## config.mk

```make
export PLATFORM = ihp-sg13g2
export DESIGN_NAME = not_pipe
export DESIGN_NICKNAME = d
export VERILOG_FILES = /design/src/rtl/not_pipe.sv
export SDC_FILE = /design/constraint.sdc
export NUM_CORES = 1
export LEC_CHECK = 0
export BUFFER_PORTS_ARGS = -buffer_cell sg13g2_buf_2
export CORE_ASPECT_RATIO = 0.6
export CORE_MARGIN = 20
export CORE_UTILIZATION = 25
export CTS_CLUSTER_DIAMETER = 60
export DETAILED_ROUTE_END_ITERATION = 6
export PLACE_DENSITY_LB_ADDON = 0.05
export SYNTH_ARGS = -nofsm -noshare
export SYNTH_HDL_FRONTEND = slang
export SYNTH_SLANG_ARGS = --single-unit
```

## constraint.sdc

```tcl
create_clock -name clk -period 2.3 [get_ports clk]
set_input_delay 0.23 -clock clk [delete_from_list [all_inputs] [get_ports clk]]
set_output_delay 0.23 -clock clk [all_outputs]
set_load 0.01 [all_outputs]
```

## src/rtl/not_pipe.sv

```systemverilog
// Elastic pipelined bitwise inverter: each beat becomes in_data ^ in_mask on entry,
// then moves through DEPTH valid/data register stages with full-throughput flow control.
module not_pipe #(
    parameter int WIDTH = 16,
    parameter int DEPTH = 2
) (
    input  logic             clk,
    input  logic             rst_n,
    input  logic             in_valid,
    output logic             in_ready,
    input  logic [WIDTH-1:0] in_data,
    input  logic [WIDTH-1:0] in_mask,
    output logic             out_valid,
    input  logic             out_ready,
    output logic [WIDTH-1:0] out_data,
    output logic             busy
);

    // Handshake: a beat transfers on a rising edge where valid and ready are both 1;
    // valid never depends on ready, and a presented output holds until it transfers.

    logic [DEPTH-1:0] v;
    logic [DEPTH-1:0] free;
    logic [WIDTH-1:0] d [DEPTH];

    // Stage i is free unless it and every stage after it are full while out_ready is low,
    // which makes the ready chain combinational from out_ready without a bubble.
    always_comb begin
        logic all_v;
        all_v = 1'b1;
        free  = '0;
        for (int i = DEPTH - 1; i >= 0; i--) begin
            all_v   = all_v & v[i];
            free[i] = out_ready | ~all_v;
        end
    end

    always_ff @(posedge clk or negedge rst_n) begin
        if (!rst_n) begin
            v <= '0;
            for (int i = 0; i < DEPTH; i++) begin
                d[i] <= '0;
            end
        end else begin
            if (free[0]) begin
                v[0] <= in_valid;
                if (in_valid) begin
                    d[0] <= in_data ^ in_mask;
                end
            end
            // Data registers only load when a valid beat enters, so idle stages keep old data.
            for (int i = 1; i < DEPTH; i++) begin
                if (free[i]) begin
                    v[i] <= v[i-1];
                    if (v[i-1]) begin
                        d[i] <= d[i-1];
                    end
                end
            end
        end
    end

    assign in_ready  = free[0];
    assign out_valid = v[DEPTH-1];
    assign out_data  = d[DEPTH-1];
    assign busy      = |v;

endmodule

```

==> reports/metrics.csv, run 1 <==
stage,metric,value,unit
cts,Clock Pin Slew Worst Setup and Hold Paths,40,ps
grt,GR Util All Layers,0.0331,
synth,number of flip-flops and latches in the synthesized netlist,34,
synth,number of standard cells after synthesis,107,
power_and_ir_drop,power density cells,474,mW/mm^2
worst_setup_path,peak fanout along the critical path,8,
place,detailed placer's ending HPWL,3880,microns
sta,Final Max Slew Viols,0,
synth,Mapped Area,0.00271,sq mm
grt,global-route wire length before repair,7190,microns
sta,Fin Setup TNS,0,ps
power_and_ir_drop,worst vdd rail ir drop,2800,uV
route,routed vias,845,
route,WL Metal2,2370,microns
outcome,outcome,"finished, final reports clean",
layout,layout-stage area growth over the synthesis result,20.5,%
cts,# H-tree levels,3,
worst_setup_path,Critical Path RT,2410,ps
worst_setup_path,Worst setup EP type,flip-flop,
worst_setup_path,CP max stage cell,sg13g2_buf_1,
power_and_ir_drop,total power draw,1550,uW
cts,TritonCTS clock tree,done,
sta,Max-slew headroom,0.902,
synth,count of cell types in the netlist,11,
worst_setup_path,slowest cell delay on critical path,240,ps
sta,pins over their fanout limit,0,
synth,average cell area after synthesis,25.4,sq um
route,Vias/cell,5.09,
synth,synthesis warning total,1,
sta,final setup fails,0,
power_and_ir_drop,P_leak,0.447,uW
route,DRC errors left,0,
sta,largest clock skew in the final design,2.29,ps
worst_setup_path,series of cell instances along the critical path,nand3b_1 > nand2_2 > buf_1 > mux2_2,
sta,clock period minus final worst setup slack,1100,ps
worst_setup_path,critical path arrival,1210,ps
cts,post-CTS repair timing setup buffer count,0,
route,Total Wirelength,4790,microns
floorplanning,die width,175,microns
sta,final worst-path cycle share,0.477,
worst_setup_path,Critical Path Start Type,flip-flop,
layout,proportion of layout cells with a drive suffix above 1,0.428,
hold_path,worst hold path depth,2,
sta,slew at the pin closest to its max-slew limit,246,ps
floorplanning,area inside the core boundary,0.0101,sq mm
route,Metal3 wire len,2410,microns
sta,RSZ-0062 raised after global routing,false,
cts,Bufs on Longest Clock Path,2,
layout,fill cell total of the finished layout,663,
floorplanning,effective utilization at floorplan,0.268,
worst_setup_path,critical path class,flip-flop to flip-flop,
sta,highest attainable clock frequency,0.911,GHz
cts,count of clock tree sinks,34,
grt,antenna violations before repair,0,
layout,share of the core filled with cells,0.323,
grt,gr ovfl total,0,
place,GP Congestion,0.521,
cts,number of buffers inserted by hold repair at cts,0,
place,number of port buffers,54,
grt,maximum number of pins on one net before global-route repair,9,
route,drt wl/cell,28.8,microns
route,First-pass DRT Iterations,2,
route,Metal4 routed wirelength,3,microns
worst_setup_path,reg2reg path depth,4,
route,"antenna viol nets, final",0,
layout,total inserted antenna cells,0,
hold_path,class of the tightest hold or removal check,primary input to flip-flop,
cts,"Clk Latency, worst-skew pair",220,ps
cts,total clock buffers created by CTS,9,
grt,number of global-route vias before repair,1022,
floorplanning,std cell rows,20,
route,topmost layer with routed signal wires,Metal4,
route,initial drt markers,31,
synth,nets in the synthesized netlist,143,
cts,quantity of gates resized following cts,0,
floorplanning,Well-Tap Cells,0,
floorplanning,Die ar.,0.0211,sq mm
sta,Final Hold Viols,0,
floorplanning,I/O Pins,55,
synth,sequential-to-total area share from yosys stat,0.614,
cts,buffer type at the clock tree root,sg13g2_buf_4,
floorplanning,overall die height,121,microns
job,max_cap viols,0,
layout,Final #Nets,198,
critical path: cells and delay by family, from the launching register on:
| family | cells | cell delay [ps] |
|---|---|---|
| buf+inv | 1 | 240 |
| flops | 1 | 210 |
| mux | 1 | 230 |
| simple gates | 2 | 300 |
cells in the mapped netlist, drive strengths merged:
cell / count / area, sq um
nand3b: 1 / 12.7
dfrbpq: 34 / 1670
buf: 18 / 154
mux2: 32 / 591
nand2: 2 / 21.8
or2: 1 / 9.07
nand2b: 3 / 27.2
xor2: 16 / 232
state kept, by name, indices dropped and copies added, names as in the netlist:
signal and cells:
d 16, out_data 16, v 2
cell usage in the layout, fill, tap and decap left out:
| master | synthesis | layout |
|---|---|---|
| sg13g2_nand2_2 | 2 | 2 |
| sg13g2_or2_1 | 1 | 1 |
| sg13g2_nand3b_1 | 1 | 1 |
| sg13g2_mux2_1 | 26 | 26 |
| sg13g2_dfrbpq_1 | 34 | 34 |
| sg13g2_nand2b_1 | 3 | 3 |
| sg13g2_mux2_2 | 6 | 6 |
| sg13g2_inv_1 | 0 | 6 |
| sg13g2_buf_1 | 16 | 8 |
| sg13g2_buf_2 | 0 | 54 |
| sg13g2_xor2_1 | 16 | 16 |
| sg13g2_buf_4 | 1 | 9 |
final cells by class:
type	count	area [sq um]	area share
multi-input cells	55	894	0.273
repair buffers	62	548	0.167
clock buffers	9	131	0.0399
flip-flops and latches	34	1670	0.509
clock inverters	6	32.7	0.00998
worst paths after layout:
kind                                         from                        to  slack, ps
worst max-delay path             v[0]$_DFFE_PN0P_         d[23]$_DFFE_PN0P_       1200
worst min-delay path                     in_valid          v[0]$_DFFE_PN0P_        180
worst max register to register   v[0]$_DFFE_PN0P_         d[23]$_DFFE_PN0P_       1200
worst min register to register  d[19]$_DFFE_PN0P_   out_data[3]$_DFFE_PN0P_        320
max in group asynchronous                   rst_n         d[24]$_DFFE_PN0P_       1530
min in group asynchronous                   rst_n  out_data[12]$_DFFE_PN0P_        260
layer usage:
| metal | global-route usage | up-vias |
|---|---|---|
| Metal1 | - | 490 |
| Metal2 | 0.0737 | 353 |
| Metal3 | 0.0601 | 2 |
| Metal4 | 0 | 0 |
| Metal5 | 0 | - |
kinds of logic after synthesis:
logic type                count (synthesis)  synth area share
DFF                                      34             0.614
muxes                                    32             0.218
buffers and inverters                    18            0.0568
xor gates and xnor gates                 16            0.0856
and+or+nand+nor                           7            0.0261
report_power, final:
part           total [uW]  switching (uW)  internal, uW
combinational         245            91.5           153
clock                 291             140           151
sequential           1020            43.8           972
through the flow:
stage          setup slack (ps)  area [sq um]  std cells  hold slack, ps
6_report                   1200          3270        166             182
5_1_grt                    1090          3270        166             164
4_1_cts                    1150          3270        166             169
3_5_place_dp               1070          3110        151             306
3_3_place_gp               1120          3110        151             305
2_1_floorplan              1350          2710        107             292
No activity file was read; power rests on OpenSTA's default activity.
==> inputs of run 2 (changes only) <==
clock period = 1.1 ns   (was 2.3 ns; I/O delays follow)
==> run 2 against run 1 <==
Against the previous run:
- die area stayed put
- final area is 0.67% higher
- critical path depth stayed put
==> reports/metrics.csv, run 2 (synthesis gave the netlist of run 1 again) <==
stage,metric,value,unit
place,placed standard-cell area,0.00313,sq mm
sta,final setup fails,0,
layout,most frequent cells in the layout,"58 x sg13g2_buf_2, 34 x sg13g2_dfrbpq_1, 26 x sg13g2_mux2_1",
cts,number of buffers inserted by hold repair at cts,0,
floorplanning,overall die height,121,microns
power_and_ir_drop,power density cells,990,mW/mm^2
grt,gr ovfl total,0,
route,drt wl/cell,29.8,microns
worst_setup_path,reg2reg path depth,4,
sta,pins over their fanout limit,0,
worst_setup_path,critical path arrival,1050,ps
worst_setup_path,Critical Path Start Type,flip-flop,
cts,# H-tree levels,3,
place,number of port buffers,54,
cts,Bufs on Longest Clock Path,2,
worst_setup_path,peak fanout along the critical path,8,
sta,Final Max Slew Viols,0,
worst_setup_path,top cell family by delay on the critical path,simple AND/OR/NAND/NOR gates,
place,detailed placer's ending HPWL,3990,microns
floorplanning,effective utilization at floorplan,0.268,
grt,maximum number of pins on one net before global-route repair,9,
worst_setup_path,critical path class,flip-flop to flip-flop,
worst_setup_path,slowest cell delay on critical path,220,ps
route,First-pass DRT Iterations,2,
grt,antenna violations before repair,0,
hold_path,worst hold path depth,2,
layout,fill cell total of the finished layout,670,
worst_setup_path,CP max stage cell,sg13g2_dfrbpq_1,
layout,layout-stage area growth over the synthesis result,21.3,%
floorplanning,die width,175,microns
layout,summed area of non-filler cells in the final layout,0.00329,sq mm
sta,Final Hold Viols,0,
cts,buffer type at the clock tree root,sg13g2_buf_4,
floorplanning,Well-Tap Cells,0,
sta,Fin Setup TNS,0,ps
place,GP Congestion,0.526,
grt,GR Util All Layers,0.0347,
route,initial drt markers,7,
route,"antenna viol nets, final",0,
sta,highest attainable clock frequency,1.07,GHz
cts,quantity of gates resized following cts,0,
layout,Final #Nets,200,
cts,"Clk Latency, worst-skew pair",220,ps
worst_setup_path,Worst setup EP type,flip-flop,
floorplanning,Die ar.,0.0211,sq mm
route,routed vias,867,
outcome,outcome,"finished, final reports clean",
worst_setup_path,number of stages on the worst setup path,4,
grt,number of global-route vias before repair,1062,
cts,count of clock tree sinks,34,
floorplanning,I/O Pins,55,
grt,global-route wire length before repair,7620,microns
route,DRC errors left,0,
worst_setup_path,number of buffer and inverter stages on the critical path,1,
layout,total inserted antenna cells,0,
route,Vias/cell,5.16,
sta,slew at the pin closest to its max-slew limit,231,ps
cts,post-CTS repair timing setup buffer count,0,
cts,Clock Pin Slew Worst Setup and Hold Paths,40,ps
layout,"most common cell after layout, fill and taps aside",sg13g2_buf_2,
layout,proportion of layout cells with a drive suffix above 1,0.446,
route,Total Wirelength,5000,microns
cts,TritonCTS clock tree,done,
floorplanning,area inside the core boundary,0.0101,sq mm
sta,final worst-path cycle share,0.852,
sta,clock period minus final worst setup slack,937,ps
sta,largest clock skew in the final design,2.31,ps
worst_setup_path,series of cell instances along the critical path,nand3b_1 > nand2_2 > buf_2 > mux2_2,
hold_path,class of the tightest hold or removal check,primary input to flip-flop,
sta,RSZ-0062 raised after global routing,false,
power_and_ir_drop,P_leak,0.445,uW
cts,total clock buffers created by CTS,9,
floorplanning,std cell rows,20,
worst_setup_path,Critical Path RT,1210,ps
sta,Max-slew headroom,0.908,
job,max_cap viols,0,
power_and_ir_drop,worst vdd rail ir drop,8540,uV
[run 2: per-layer routing]
layer | share of wire | vias to the layer above | GRT usage | wire [microns]
Metal5 | 0 | - | 0 | 0
Metal4 | 0 | 0 | 0 | 0
Metal3 | 0.50 | 0 | 0.0626 | 2510
Metal2 | 0.50 | 376 | 0.0780 | 2490
Metal1 | - | 491 | - | -
[run 2: final cells by class]
class	count	area [sq um]	share of cell area
flip-flops and latches	34	1670	0.506
multi-input cells	55	894	0.272
repair buffers	64	570	0.173
clock buffers	9	131	0.0397
clock inverters	6	32.7	0.00992
[run 2: path summary, 6_finish.rpt]
kind	slack, ps	endpoint	startpoint
setup / recovery	160	d[26]$_DFFE_PN0P_	v[0]$_DFFE_PN0P_
max in group asynchronous	680	out_data[13]$_DFFE_PN0P_	rst_n
setup reg to reg	160	d[26]$_DFFE_PN0P_	v[0]$_DFFE_PN0P_
min in group asynchronous	120	out_data[2]$_DFFE_PN0P_	rst_n
hold / removal	60	v[0]$_DFFE_PN0P_	in_valid
hold reg to reg	320	out_data[1]$_DFFE_PN0P_	d[17]$_DFFE_PN0P_
[run 2: power breakdown]
group / internal, uW / switching, uW / total (uW)
Sequential: 2030 / 96.9 / 2130
Clock: 316 / 305 / 621
Combinational: 323 / 188 / 511
[run 2: metrics by stage]
stage	utilization	hold WS, ps	setup slack [ps]	power, uW	cells
final	0.325	61.8	163	3260	168
after global routing	0.325	49.6	60.4	3410	168
after CTS	0.325	47.6	133	3310	168
after detailed placement	0.309	290	145	2680	153
after global placement	0.309	290	165	2680	153
after floorplan	-	207	169	2470	107
